**src/rtl/uart_rx.sv**
```systemverilog
// UART receiver: 2-flop synchronised rx, oversampled mid-bit sampling, 8N1 with optional
// parity, and a valid/ready holding register carrying parity/framing/overrun flags.
module uart_rx #(
  parameter int OVERSAMPLE = 16
) (
  input  logic       clk,
  input  logic       reset_n,
  input  logic       sample_tick,
  input  logic       rx,
  input  logic       parity_en,
  input  logic       parity_odd,
  output logic       out_valid,
  input  logic       out_ready,
  output logic [7:0] out_data,
  output logic       parity_err,
  output logic       frame_err,
  output logic       overrun_err,
  output logic       busy
);

  localparam int TW = $clog2(OVERSAMPLE);
  localparam logic [TW-1:0] TICK_MID  = TW'(OVERSAMPLE / 2 - 1);
  localparam logic [TW-1:0] TICK_LAST = TW'(OVERSAMPLE - 1);

  typedef enum logic [2:0] {
    S_IDLE,
    S_START,
    S_DATA,
    S_PARITY,
    S_STOP,
    S_WAIT_HIGH
  } state_t;

  state_t          r_state;
  state_t          w_state_nxt;
  logic            r_rx_meta;
  logic            r_rx_s;
  logic [TW-1:0]   r_tick_cnt;
  logic [TW-1:0]   w_tick_nxt;
  logic [2:0]      r_bit_idx;
  logic [2:0]      w_bit_nxt;
  logic [7:0]      r_shift;
  logic            r_par_en;
  logic            r_par_odd;
  logic            r_par_bit;
  logic            r_done;
  logic            r_done_ferr;
  logic            w_take_data;
  logic            w_take_par;
  logic            w_take_stop;
  logic            w_latch_cfg;
  logic            w_par_err;

  logic            r_out_valid;
  logic [7:0]      r_out_data;
  logic            r_parity_err;
  logic            r_frame_err;
  logic            r_overrun;

  // Synchroniser resets to the idle-high line level so reset never looks like a start bit.
  // NOTE: sequential state uses non-blocking assignments so every flop samples pre-edge values.
  always_ff @(posedge clk or negedge reset_n) begin
    if (!reset_n) begin
      r_rx_meta <= 1'b1;
      r_rx_s    <= 1'b1;
    end else begin
      r_rx_meta <= rx;
      r_rx_s    <= r_rx_meta;
    end
  end

  // NOTE: every always_comb output gets a default first so no path infers a latch.
  always_comb begin
    w_state_nxt = r_state;
    w_tick_nxt  = r_tick_cnt;
    w_bit_nxt   = r_bit_idx;
    w_take_data = 1'b0;
    w_take_par  = 1'b0;
    w_take_stop = 1'b0;
    w_latch_cfg = 1'b0;
    if (sample_tick) begin
      unique case (r_state)
        S_IDLE: begin
          if (!r_rx_s) begin
            w_state_nxt = S_START;
            w_tick_nxt  = '0;
          end
        end
        S_START: begin
          if (r_tick_cnt == TICK_MID) begin
            if (r_rx_s) begin
              w_state_nxt = S_IDLE;
            end else begin
              w_state_nxt = S_DATA;
              w_tick_nxt  = '0;
              w_bit_nxt   = '0;
              w_latch_cfg = 1'b1;
            end
          end else begin
            w_tick_nxt = r_tick_cnt + 1'b1;
          end
        end
        S_DATA: begin
          if (r_tick_cnt == TICK_LAST) begin
            w_take_data = 1'b1;
            w_tick_nxt  = '0;
            if (r_bit_idx == 3'd7) begin
              w_state_nxt = r_par_en ? S_PARITY : S_STOP;
            end else begin
              w_bit_nxt = r_bit_idx + 1'b1;
            end
          end else begin
            w_tick_nxt = r_tick_cnt + 1'b1;
          end
        end
        S_PARITY: begin
          if (r_tick_cnt == TICK_LAST) begin
            w_take_par  = 1'b1;
            w_tick_nxt  = '0;
            w_state_nxt = S_STOP;
          end else begin
            w_tick_nxt = r_tick_cnt + 1'b1;
          end
        end
        S_STOP: begin
          if (r_tick_cnt == TICK_LAST) begin
            w_take_stop = 1'b1;
            w_tick_nxt  = '0;
            w_state_nxt = r_rx_s ? S_IDLE : S_WAIT_HIGH;
          end else begin
            w_tick_nxt = r_tick_cnt + 1'b1;
          end
        end
        S_WAIT_HIGH: begin
          if (r_rx_s) w_state_nxt = S_IDLE;
        end
        default: w_state_nxt = S_IDLE;
      endcase
    end
  end

  always_ff @(posedge clk or negedge reset_n) begin
    if (!reset_n) begin
      r_state     <= S_IDLE;
      r_tick_cnt  <= '0;
      r_bit_idx   <= '0;
      r_shift     <= '0;
      r_par_en    <= 1'b0;
      r_par_odd   <= 1'b0;
      r_par_bit   <= 1'b0;
      r_done      <= 1'b0;
      r_done_ferr <= 1'b0;
    end else begin
      r_state    <= w_state_nxt;
      r_tick_cnt <= w_tick_nxt;
      r_bit_idx  <= w_bit_nxt;
      r_done     <= w_take_stop;
      if (w_latch_cfg) begin
        r_par_en  <= parity_en;
        r_par_odd <= parity_odd;
      end
      if (w_take_data) r_shift[r_bit_idx] <= r_rx_s;
      if (w_take_par)  r_par_bit <= r_rx_s;
      if (w_take_stop) r_done_ferr <= ~r_rx_s;
    end
  end

  assign w_par_err = r_par_en & (r_par_bit != (^r_shift ^ r_par_odd));

  // A completing frame loads unless the old byte is still held and not leaving this cycle.
  always_ff @(posedge clk or negedge reset_n) begin
    if (!reset_n) begin
      r_out_valid  <= 1'b0;
      r_out_data   <= '0;
      r_parity_err <= 1'b0;
      r_frame_err  <= 1'b0;
      r_overrun    <= 1'b0;
    end else begin
      r_overrun <= 1'b0;
      if (r_done) begin
        if (r_out_valid && !out_ready) begin
          r_overrun <= 1'b1;
        end else begin
          r_out_valid  <= 1'b1;
          r_out_data   <= r_shift;
          r_parity_err <= w_par_err;
          r_frame_err  <= r_done_ferr;
        end
      end else if (r_out_valid && out_ready) begin
        r_out_valid <= 1'b0;
      end
    end
  end

  assign out_valid   = r_out_valid;
  assign out_data    = r_out_data;
  assign parity_err  = r_parity_err;
  assign frame_err   = r_frame_err;
  assign overrun_err = r_overrun;
  assign busy        = (r_state != S_IDLE);

endmodule

```
**config.mk**
```make
export PLATFORM = asap7
export DESIGN_NAME = uart_rx
export DESIGN_NICKNAME = d
export VERILOG_FILES = /design/src/rtl/uart_rx.sv
export SDC_FILE = /design/constraint.sdc
export NUM_CORES = 1
export LEC_CHECK = 0
export BUFFER_PORTS_ARGS = -buffer_cell BUFx2_ASAP7_75t_R
export CAP_MARGIN = 20
export CORE_AREA = 1.2 1.2 9.3 12.7
export CORNER = TC
export DETAILED_ROUTE_END_ITERATION = 7
export DIE_AREA = 0 0 10.5 13.9
export GPL_TIMING_DRIVEN = 0
export MAX_ROUTING_LAYER = M5
export PLACE_DENSITY = 0.63
export SKIP_LAST_GASP = 1
export SYNTH_ARGS = -nofsm -noshare
export SYNTH_HDL_FRONTEND = slang
export SYNTH_SLANG_ARGS = --single-unit
```
**constraint.sdc**
```tcl
# times in ps, capacitances in fF
create_clock -name clk -period 280 [get_ports clk]
set_input_delay 42 -clock clk [delete_from_list [all_inputs] [get_ports clk]]
set_output_delay 42 -clock clk [all_outputs]
set_load 1 [all_outputs]
```
Yosys cells after proc, flatten, opt, wreduce, memory -nomap -nowiden
Index checks and enable logic that the tools add are counted.

$add $sub $neg: 2. Order comparisons: 2. Eq/ne operators: 19. Multiplexer cells: 39. Bitwise logic cells: 4. Reduce and logical (&&, ||, !) cells: 16.

Operators by type and width (number): $mux W3 (13); $ne A2 B2 Y1 const B (10); $pmux W3 S6 (1); $mux W1 (17); $mux W4 (3); $pmux W4 S3 (1); $eq A3 B3 Y1 const B (3); $bwmux W8 (1); $reduce_and A8 Y1 (1); $reduce_xor A8 Y1 (1); $eq A3 B2 Y1 const B (2); $pmux W3 S2 (1); $reduce_and A2 Y1 (3); $reduce_and A6 Y1 (1); $reduce_bool A3 Y1 (2); $add A4 B1 Y4 const B (1); $eq A4 B3 Y1 const B (1); $eq A4 B4 Y1 const B (1); $lt A3 B4 Y1 const B (1); $reduce_bool A2 Y1 (2); $add A3 B1 Y3 const B (1); $demux W1 S3 (1); $eq A3 B1 Y1 const B (1); $ge A3 B1 Y1 const B (1); 9 further kinds (12).

Bits in registers: 37. Bits of input ports: 7. Word-level logic and storage cells: 98.

Longest topological paths before layout
Gate-level depths: netlist of the first run.

Depth in word-level cells: 5. Gate-level depth with buffers: 6.

Least setup slack after synthesis of the first run
OpenSTA, ideal clock, no wires.

Path kind: register to register. Start: register r_tick_cnt[1]. End: register r_shift[2]. Data arrival time: 247.1 ps. Required time: 254.8 ps. Path slack: 7.7 ps. Stages on the path, launching flop included: 6. Buffers on the path: 0. Period minus slack after synthesis: 272.3 ps. Cell sequence: DFFASRHQNx1 > OR4x2 > OR2x2 > OR4x1 > OR3x1 > AOI21x1.

Longest elaborated chain between the ends: 4.

Ends and longest elaborated chain: start: declaration (line 38) `logic [TW-1:0] r_tick_cnt;`; start signal: assignment (line 155) `r_tick_cnt <= w_tick_nxt;`; $eq A4 B4 Y1 (line 104) `if (r_tick_cnt == TICK_LAST) begin`; $mux W1 (line 104); $mux W1 (line 82) `unique case (r_state)`; $mux W1 (line 81) `if (sample_tick) begin`; end signal: indexed assignment (line 162) `if (w_take_data) r_shift[r_bit_idx] <= r_rx_s;`; end: declaration (line 42) `logic [7:0] r_shift;`.

Every way passes these cells. A chain may end at the register's enable or synchronous reset.

Worst setup path in the final report of the first run
Start: register r_tick_cnt[2]. End: register r_par_en.

Longest elaborated chain between the ends: 4.

Ends and longest elaborated chain: $eq A4 B3 Y1 (line 90) `if (r_tick_cnt == TICK_MID) begin`; $mux W1 (line 90); $mux W1 (line 82); $mux W1 (line 81); end signal: assignment (line 159) `r_par_en <= parity_en;`; end: declaration (line 43) `logic r_par_en;`.

Every way passes these cells.

==> results of run 1 <==
-- placed cells by master, fill, tap and decap left out, types with 5 or more instances in the layout --
| cell type | Yosys | layout |
|---|---|---|
| OA21x2 | 21 | 21 |
| XNOR2x2 | 8 | 8 |
| TIEHIx1 | 1 | 37 |
| BUFx2 | 2 | 25 |
| NAND2x1 | 21 | 21 |
| BUFx3 | 2 | 8 |
| AND4x1 | 7 | 7 |
| INVx1 | 30 | 29 |
| AND3x1 | 7 | 7 |
| BUFx4 | 0 | 5 |
| OA211x2 | 5 | 5 |
| AO21x1 | 14 | 14 |
| AND2x2 | 9 | 9 |
| NOR2x1 | 12 | 12 |
| DFFASRHQNx1 | 37 | 37 |
| OR3x1 | 12 | 12 |
-- through the flow --
stage	power [mW]	setup WS, ps	instance area (µm²)	utilization, %
after floorplan	0.375	7.71	32.7	-
after global placement	0.407	-5.61	36.6	40.1
after detailed placement	0.409	-6.38	36.6	40.1
after CTS	0.531	1.40	37.9	41.5
after global routing	0.558	0.215	38.3	42.0
final	0.535	9.18	38.3	42.0
-- cells by family (layout without fill, tap and decap cells) --
kind of cell,Yosys count,in the layout,share of synthesized area [%]
xor gates and xnor gates,9,9,4.63
DFF,37,37,45.0
buffers and inverters,37,73,6.45
AOI/OAI and AO/OA,57,57,20.3
and+or+nand+nor,79,79,23.4
other,1,37,0.140
-- routing by layer --
metal	global-route usage (%)	up-vias
M7	-	-
M6	-	0
M5	1.60	0
M4	1.68	14
M3	11.6	81
M2	9.20	1177
M1	-	854
-- registers in the layout, summed over array words and instances, names as in the netlist --
name	cells
r_tick_cnt	4
parity_err	1
r_par_bit	1
r_rx_s	1
r_par_odd	1
r_shift	8
overrun_err	1
out_valid	1
r_done_ferr	1
r_done	1
out_data	8
r_bit_idx	3
r_rx_meta	1
r_par_en	1
frame_err	1
r_state	3
-- worst max-delay path, delay by kind of cell (launching register included) --
kind / cells / cell delay (ps)
flip-flops: 1 / 72
AO/OA/AOI/OAI: 2 / 75
AND/OR/NAND/NOR: 3 / 106
-- worst paths after layout --
check	start	end	slack, ps	depth (start not counted)
max in group asynchronous	reset_n	r_rx_s$_DFF_PN1_	198	1
hold reg to reg	r_rx_meta$_DFF_PN1_	r_rx_s$_DFF_PN1_	47	1
min in group clk	out_ready	out_valid$_DFFE_PN0P_	13	3
setup reg to reg	r_tick_cnt[2]$_DFFE_PN0P_	r_par_en$_DFFE_PN0P_	9	5
setup / recovery	r_tick_cnt[2]$_DFFE_PN0P_	r_par_en$_DFFE_PN0P_	9	5
hold / removal	reset_n	r_bit_idx[2]$_DFFE_PN0P_	12	1
-- layout make-up --
class / count / area share, %
Buffer: 7 / 1.83
Clock buffer: 8 / 2.59
Inverter: 30 / 3.46
Multi-Input combinational cell: 145 / 39.4
Sequential cell: 37 / 36.6
Tap cell: 84 / 6.39
Tie cell: 37 / 4.22
Timing Repair Buffer: 28 / 5.55
-- what timing repair did --
item / in CTS / in global routing
endpoints found under the setup margin: 2 / 7
gates resized for setup: 0 / 1
hold buffers: 2 / 1
hold endpoints to repair: 2 / 1
setup buffers: 2 / 4
pin swaps: 0 / 3
-- report_power, final --
part	switching (mW)	internal (mW)
clock	0.0516	0.0655
combinational	0.130	0.120
sequential	0.0142	0.154
==> impl_metrics.yaml, run 1 <==
clocking:
  cts_tree: "done"
  clock_sinks: 37
  clkTransAtPathRegs_ps: 22
  clockRootBuffer: "BUFx4"
  clkLatencyLatePin_ps: 55
  clock_tree.buffer_depth: 2
  numCtsBuffers: 5
  htree_levels: 2
synthesis:
  synth_area_per_cell_um2: 0.142
  yosys-top-cells-count: "DFFASRHQNx1, INVx1, NAND2x1, OA21x2, AO21x1"
  netlist.area_leader.share_pct: 45.0
  netlist_area_um2: 31.2
  synth.most_common_cell: "DFFASRHQNx1"
  synthTopCellsByArea: "DFFASRHQNx1, OA21x2, NAND2x1"
  synth.distinct_cells: 36
  synth_top_cell_by_area: "DFFASRHQNx1"
  ys_ff_latch: 37
  ys_async_sr_fraction_pct: 100
  ys.flop_type: "DFFASRHQNx1"
  synthCells: 220
  synth_warnings: 1
  ys_seq_area_share_pct: 45.0
floorplanning:
  initial_utilization_pct: 34.2
  die_h_um: 13.9
  die_x_um: 10.5
  core_region_area_um2: 91.2
  rows: 42
  pin_count: 20
  die_area_um2: 146
sta:
  rsz0062_at_grt: "no"
  hold_violations: 0
  period_share_pct: 96.7
  setup_tns_ps: 0
  fin_skew_ps: 2.64
  slew_viol_final: 0
  setup_violations: 0
  period_minus_slack_ps: 271
  hold_slack_ps: 12.4
  clock.fmax_mhz: 3690
  slew_headroom_pct: 47.6
  worst_pin_slew_ps: 168
cells_and_area:
  drive_gt1_share_pct: 33.9
  fillers: 496
  diodes: 0
  seq_area_um2: 14.0
  multi_input_area_um2: 15.1
  stdcell_count: 376
  area_growth_pct: 23.0
  fin_nets: 298
place:
  post-dp-hpwl_um: 420
  gp_congestion: 0.532
  port_buffers: 19
  dp_cells: 359
status:
  run_status: "finished clean"
run:
  maxCapViolCount: 0
power:
  power_density_nw_per_um2: 14000
  p_leak_nw: 26.9
  vdd_drop_max_v: 0.00357
worst_setup_path:
  max_stage_delay_ps: 72
  crit_slowest_cell: "DFFASRHQNx1"
  crit_chain: "OR3x1 -> OR3x1 -> AO221x2 -> NOR2x1 -> OA21x2"
  cp.arrival_ps: 310
  critical_path_class: "flop to flop"
  critPathMaxFanout: 6
  crit_path_frequent_cell: "OR3x1"
  cp-start-kind: "flop"
  cp-end-kind: "flop"
  crit_required_ps: 319
global_route:
  grt_pass1_vias: 2077
  grt_pass1_wl_um: 940
  gr-total-overflow: 0
  grt_max_degree: 38
  track_usage_pct: 6.52
route:
  drt-m2-wl_um: 191
  dr_wl_m3_um: 305
  wire_per_inst_um: 1.45
  drc: 0
  drtIter0Drc: 34
  drtAntennaViolNets: 0
  dr_wl_m4_um: 35
  vias: 2126
  dr.pass1.iters: 3
  drt-vias-per-instance: 5.65
  top_layer_used: "M5"
  wirelength_um: 545
hold_path:
  hold_path_class: "input port to asynchronous set/reset pin"
Power figures use the tool's default switching activity.
==> inputs of run 2 (changes only) <==
--- a/config.mk
+++ b/config.mk
@@ -5,15 +5,17 @@
 export SDC_FILE = /design/constraint.sdc
 export NUM_CORES = 1
 export LEC_CHECK = 0
+export ABC_AREA = 1
 export BUFFER_PORTS_ARGS = -buffer_cell BUFx2_ASAP7_75t_R
 export CAP_MARGIN = 20
-export CORE_AREA = 1.2 1.2 9.3 12.7
+export CORE_AREA = 1.2 1.2 7.6 10.4
 export CORNER = TC
 export DETAILED_ROUTE_END_ITERATION = 7
-export DIE_AREA = 0 0 10.5 13.9
+export DIE_AREA = 0 0 8.8 11.6
+export GPL_ROUTABILITY_DRIVEN = 1
 export GPL_TIMING_DRIVEN = 0
 export MAX_ROUTING_LAYER = M5
-export PLACE_DENSITY = 0.63
+export PLACE_DENSITY = 0.9
 export SKIP_LAST_GASP = 1
 export SYNTH_ARGS = -nofsm -noshare
 export SYNTH_HDL_FRONTEND = slang
==> run 2 against run 1 <==
  * Largest cell class unchanged
  * Critical endpoint is now r_state[1]$_DFFE_PN0P_
  * Routed wire length is 7.7% lower
  * Largest power group unchanged
  * Via count is 3.2% lower
  * Final cell count is 0.27% higher
  * Synthesized cell count is 10% higher
==> impl_metrics.yaml, run 2 <==
status:
  run_status: "finished clean"
worst_setup_path:
  cp-start-kind: "flop"
  cp-end-kind: "flop"
  rr_worst_depth: 9
  critPathMaxFanout: 4
  cp.arrival_ps: 305
  crit_required_ps: 319
  r2r_setup_slack_ps: 14
  r2r_start: "r_state[2]$_DFFE_PN0P_"
  reg2reg_to: "r_state[1]$_DFFE_PN0P_"
  critical_path_class: "flop to flop"
sta:
  slew_headroom_pct: 49.0
  period_minus_slack_ps: 266
  hold_violations: 0
  fin_skew_ps: 4.93
  worst_pin_slew_ps: 163
  hold_slack_ps: 3.47
  rsz0062_at_grt: "no"
  setup_violations: 0
  period_share_pct: 95.0
  clock.fmax_mhz: 3760
  slew_viol_final: 0
  setup_tns_ps: 0
route:
  wire_per_inst_um: 1.33
  drtAntennaViolNets: 0
  wirelength_um: 503
  vias: 2058
  drtIter0Drc: 21
  drt-vias-per-instance: 5.46
  drc: 0
  dr.pass1.iters: 4
clocking:
  clkLatencyLatePin_ps: 53
  clkTransAtPathRegs_ps: 32
  clockRootBuffer: "BUFx2"
  htree_levels: 2
  cts_tree: "done"
  clock_sinks: 37
  clock_tree.buffer_depth: 2
  numCtsBuffers: 5
cells_and_area:
  diodes: 0
  utilization_pct: 70.5
  drive_gt1_share_pct: 26.4
  layout_common_cells: "INVx1, DFFASRHQNx1, TIEHIx1"
  mostFrequentLayoutCell: "INVx1"
  stdcell_count: 377
  fin_nets: 317
  area_growth_pct: 19.2
power:
  power_density_nw_per_um2: 15400
  power_uw: 610
  p_leak_nw: 28.6
  vdd_drop_max_v: 0.00321
place:
  dp_cells: 363
  port_buffers: 19
  post-dp-hpwl_um: 402
  gp_congestion: 0.523
synthesis:
  synthTopCellsByArea: "DFFASRHQNx1, NOR2x1, INVx1"
  ys_seq_area_share_pct: 42.1
  synth_warnings: 1
  netlist.area_leader.share_pct: 42.1
  synth_area_per_cell_um2: 0.138
  ys_ff_latch: 37
  netlist_area_um2: 33.3
  synth_top_cell_by_area: "DFFASRHQNx1"
  synth.distinct_cells: 27
  synthCells: 242
  ys.flop_type: "DFFASRHQNx1"
  ys_async_sr_fraction_pct: 100
  synth.most_common_cell: "INVx1"
  yosys-top-cells-count: "INVx1, DFFASRHQNx1, NOR2x1, AO21x1, NAND2x1"
hold_path:
  min_from: "parity_odd"
  holdPathStages: 3
  hold_end: "r_par_odd$_DFFE_PN0P_"
  hold_path_class: "input port to flop"
run:
  maxCapViolCount: 0
floorplanning:
  die_area_um2: 102
  pin_count: 20
  die_h_um: 11.6
  core_region_area_um2: 56.3
  die_x_um: 8.80
  rows: 33
  initial_utilization_pct: 59.2
global_route:
  grt_max_degree: 38
  gr-total-overflow: 0
  track_usage_pct: 8.65
  grt_pass1_wl_um: 899
  grt_pass1_vias: 2123
## run 2: changes by cell type after synthesis, sizes merged, moves of 5 or more
cell,delta
AND2,-5
AND4,-5
AOI21,+7
INV,+24
NAND3,+10
NOR2,+21
OA21,-18
OAI21,+14
OR3,-9
XNOR2,-8
XOR2,+9
## run 2: where the power goes
group          internal, mW  switching (mW)  leakage (nW)
combinational         0.119           0.193          21.1
sequential            0.159          0.0314          6.35
clock                0.0568          0.0501          1.13
total                 0.335           0.275          28.6
## run 2: cells by family (layout without fill, tap and decap cells)
| family | count (synthesis) | in the layout | share of synthesized area [%] |
|---|---|---|---|
| simple gates | 83 | 83 | 27.3 |
| xor+xnor | 10 | 10 | 4.81 |
| buf+inv | 59 | 92 | 8.97 |
| compound gates | 52 | 52 | 16.7 |
| flops | 37 | 37 | 42.1 |
| other cells | 1 | 37 | 0.131 |
## run 2: stage by stage
| step | setup WS (ps) | cell area, µm² |
|---|---|---|
| floorplan | 14.4 | 34.9 |
| global placement | 1.60 | 38.2 |
| detailed placement | -0.378 | 38.2 |
| CTS | 8.38 | 39.5 |
| global route | 1.70 | 39.7 |
| finish | 14.0 | 39.7 |
## run 2: timing repair
| action | 4_1_cts | 5_1_grt |
|---|---|---|
| hold buffers | 2 | 0 |
| hold endpoints to repair | 1 | 0 |
| setup buffers | 2 | 2 |
| resized for setup | 0 | 2 |
| setup endpoints to repair | 4 | 6 |
## run 2: worst max-delay path, cell delays in order, from the launching register on
cell         delay [ps]
DFFASRHQNx1          84
INVx4                22
NOR2x2               20
NAND2x2              24
NOR2x2               21
INVx2                10
AOI21x1              23
INVx3                21
NAND3x1              14
NAND2x1              11
## run 2: how the worst max path moves through the flow
stage / startpoint / to / depth (start not counted)
2_1_floorplan: r_state[2]$_DFFE_PN0P_ / r_bit_idx[2]$_DFFE_PN0P_ / 8
3_3_place_gp: r_state[2]$_DFFE_PN0P_ / r_bit_idx[2]$_DFFE_PN0P_ / 8
3_5_place_dp: r_state[2]$_DFFE_PN0P_ / r_bit_idx[2]$_DFFE_PN0P_ / 8
4_1_cts: r_tick_cnt[0]$_DFFE_PN0P_ / r_shift[1]$_DFFE_PN0P_ / 8
5_1_grt: r_tick_cnt[1]$_DFFE_PN0P_ / r_shift[0]$_DFFE_PN0P_ / 8
6_report: r_state[2]$_DFFE_PN0P_ / r_state[1]$_DFFE_PN0P_ / 9
## run 2: final cells by class
type	instances	area, µm²
tie cells	37	1.62
plain buffers	5	0.437
inverters	54	2.58
multi-input cells	145	16.3
flip-flops and latches	37	14.0
clock buffers	8	0.919
repair buffers	25	1.94
well taps	66	1.92
fillers	301	16.6
## run 2: routing by layer
layer	part of all wire (%)	wire length, µm	global-route usage (%)
M6	0	0	-
M4	5.2	26	1.64
M7	0	0	-
M5	2.0	10	1.64
M2	34	169	12.4
M3	59	296	16.0
==> inputs of run 3 (changes only) <==
--- a/config.mk
+++ b/config.mk
@@ -15,7 +15,7 @@
 export GPL_ROUTABILITY_DRIVEN = 1
 export GPL_TIMING_DRIVEN = 0
 export MAX_ROUTING_LAYER = M5
-export PLACE_DENSITY = 0.9
+export PLACE_DENSITY = 0.79
 export SKIP_LAST_GASP = 1
 export SYNTH_ARGS = -nofsm -noshare
 export SYNTH_HDL_FRONTEND = slang
==> run 3 against run 2 <==
  * Die area is the same
  * Clock-buffer cell count is the same
  * Utilization grew 0.26 points
  * Largest cell class unchanged
==> impl_metrics.yaml, run 3 (synthesis results as in run 2) <==
cells_and_area:
  diodes: 0
  multi_input_area_um2: 16.3
  fin_nets: 319
  layout_common_cells: "INVx1, DFFASRHQNx1, TIEHIx1"
  mostFrequentLayoutCell: "INVx1"
  stdcell_count: 379
  area_growth_pct: 19.6
  drive_gt1_share_pct: 26.5
  fillers: 332
  seq_area_um2: 14.0
power:
  vdd_drop_max_v: 0.00316
  p_leak_nw: 28.9
  power_density_nw_per_um2: 15300
sta:
  fin_skew_ps: 4.90
  clock.fmax_mhz: 3710
  slew_viol_final: 0
  worst_pin_slew_ps: 165
  slew_headroom_pct: 48.6
  rsz0062_at_grt: "no"
  hold_violations: 0
  setup_violations: 0
  period_minus_slack_ps: 270
  setup_tns_ps: 0
  period_share_pct: 96.3
route:
  top_layer_used: "M5"
  drt-vias-per-instance: 5.37
  drtIter0Drc: 39
  wire_per_inst_um: 1.34
  drc: 0
  dr_wl_m3_um: 305
  drtAntennaViolNets: 0
  wirelength_um: 507
  dr.pass1.iters: 3
  drt-m2-wl_um: 161
  dr_wl_m4_um: 26
  vias: 2036
floorplanning:
  initial_utilization_pct: 59.2
  die_area_um2: 102
  rows: 33
  pin_count: 20
  die_h_um: 11.6
  core_region_area_um2: 56.3
  die_x_um: 8.80
place:
  port_buffers: 19
  dp_cells: 363
  gp_congestion: 0.531
  post-dp-hpwl_um: 407
clocking:
  clock_tree.buffer_depth: 2
  clkLatencyLatePin_ps: 53
  clkTransAtPathRegs_ps: 35
  htree_levels: 2
  clockRootBuffer: "BUFx2"
  clock_sinks: 37
  numCtsBuffers: 5
  cts_tree: "done"
global_route:
  grt_pass1_vias: 2125
  grt_max_degree: 38
  gr-total-overflow: 0
  grt_pass1_wl_um: 876
  track_usage_pct: 8.55
worst_setup_path:
  r2r_start: "r_tick_cnt[1]$_DFFE_PN0P_"
  critPathMaxFanout: 4
  cp-end-kind: "flop"
  cp-start-kind: "flop"
  r2r_setup_slack_ps: 10
  critPathLaunch: "r_tick_cnt[1]$_DFFE_PN0P_"
  rr_worst_depth: 7
  critical_path_class: "flop to flop"
  reg2reg_to: "r_bit_idx[2]$_DFFE_PN0P_"
  critical_path.endpoint: "r_bit_idx[2]$_DFFE_PN0P_"
  crit_required_ps: 312
  cp.arrival_ps: 302
status:
  run_status: "finished clean"
hold_path:
  hold_path_class: "input port to flop"
run:
  maxCapViolCount: 0
-- run 3: what timing repair did --
| item | 4_1_cts | 5_1_grt |
|---|---|---|
| hold buffers | 2 | 0 |
| pin swaps | 0 | 0 |
| setup buffers | 4 | 2 |
| gates resized for setup | 0 | 1 |
| hold endpoints to repair | 1 | 0 |
| endpoints found under the setup margin | 5 | 7 |
-- run 3: area by class of cell --
class | instances | share of cell area [%]
well taps | 66 | 4.83
inverters | 54 | 6.44
repair buffers | 27 | 5.45
multi-input cells | 145 | 40.8
plain buffers | 5 | 1.10
clock buffers | 8 | 2.12
tie cells | 37 | 4.06
flip-flops and latches | 37 | 35.2
-- run 3: per-layer routing --
layer  global-route usage, %  vias to the layer above
M5                      2.01                        0
M4                      1.60                       13
M6                         -                        0
M3                      16.5                       64
M2                      11.1                     1111
M7                         -                        -
M1                         -                      848
-- run 3: critical path: stages (launching register included) --
cell and delay, ps:
DFFASRHQNx1 77, NOR2x2 23, NAND2x2 22, NOR2x1 22
OAI21x1 27, NOR2x1 32, AND2x4 31, OAI21x1 12
-- run 3: power breakdown --
part	internal, mW	total [mW]	leakage (nW)	switching (mW)
clock	0.0514	0.103	1.02	0.0514
combinational	0.124	0.317	21.6	0.193
sequential	0.159	0.190	6.35	0.0307
total	0.334	0.610	28.9	0.276
-- run 3: worst min-delay path by stage --
stage / end / slack [ps] / cells past startpoint / start
after floorplan: r_rx_meta$_DFF_PN1_ / 15 / 0 / reset_n
after global placement: r_rx_s$_DFF_PN1_ / 47 / 1 / r_rx_meta$_DFF_PN1_
after detailed placement: r_rx_s$_DFF_PN1_ / 47 / 1 / r_rx_meta$_DFF_PN1_
after CTS: r_par_en$_DFFE_PN0P_ / 2 / 3 / parity_en
after global routing: r_par_odd$_DFFE_PN0P_ / 0.9 / 3 / parity_odd
final: r_par_odd$_DFFE_PN0P_ / 4 / 3 / parity_odd
-- run 3: through the flow --
step                cell area, µm²  utilization, %  total power [mW]  hold slack (ps)  worst slack [ps]
floorplan                     34.9               -             0.456             15.3              14.4
global placement              38.2            67.9             0.486             47.3            -0.466
detailed placement            38.2            67.9             0.491             47.2             -3.71
CTS                           39.7            70.4             0.605             2.40              6.87
global route                  39.8            70.8             0.633            0.890              1.03
finish                        39.8            70.8             0.610             4.23              10.4
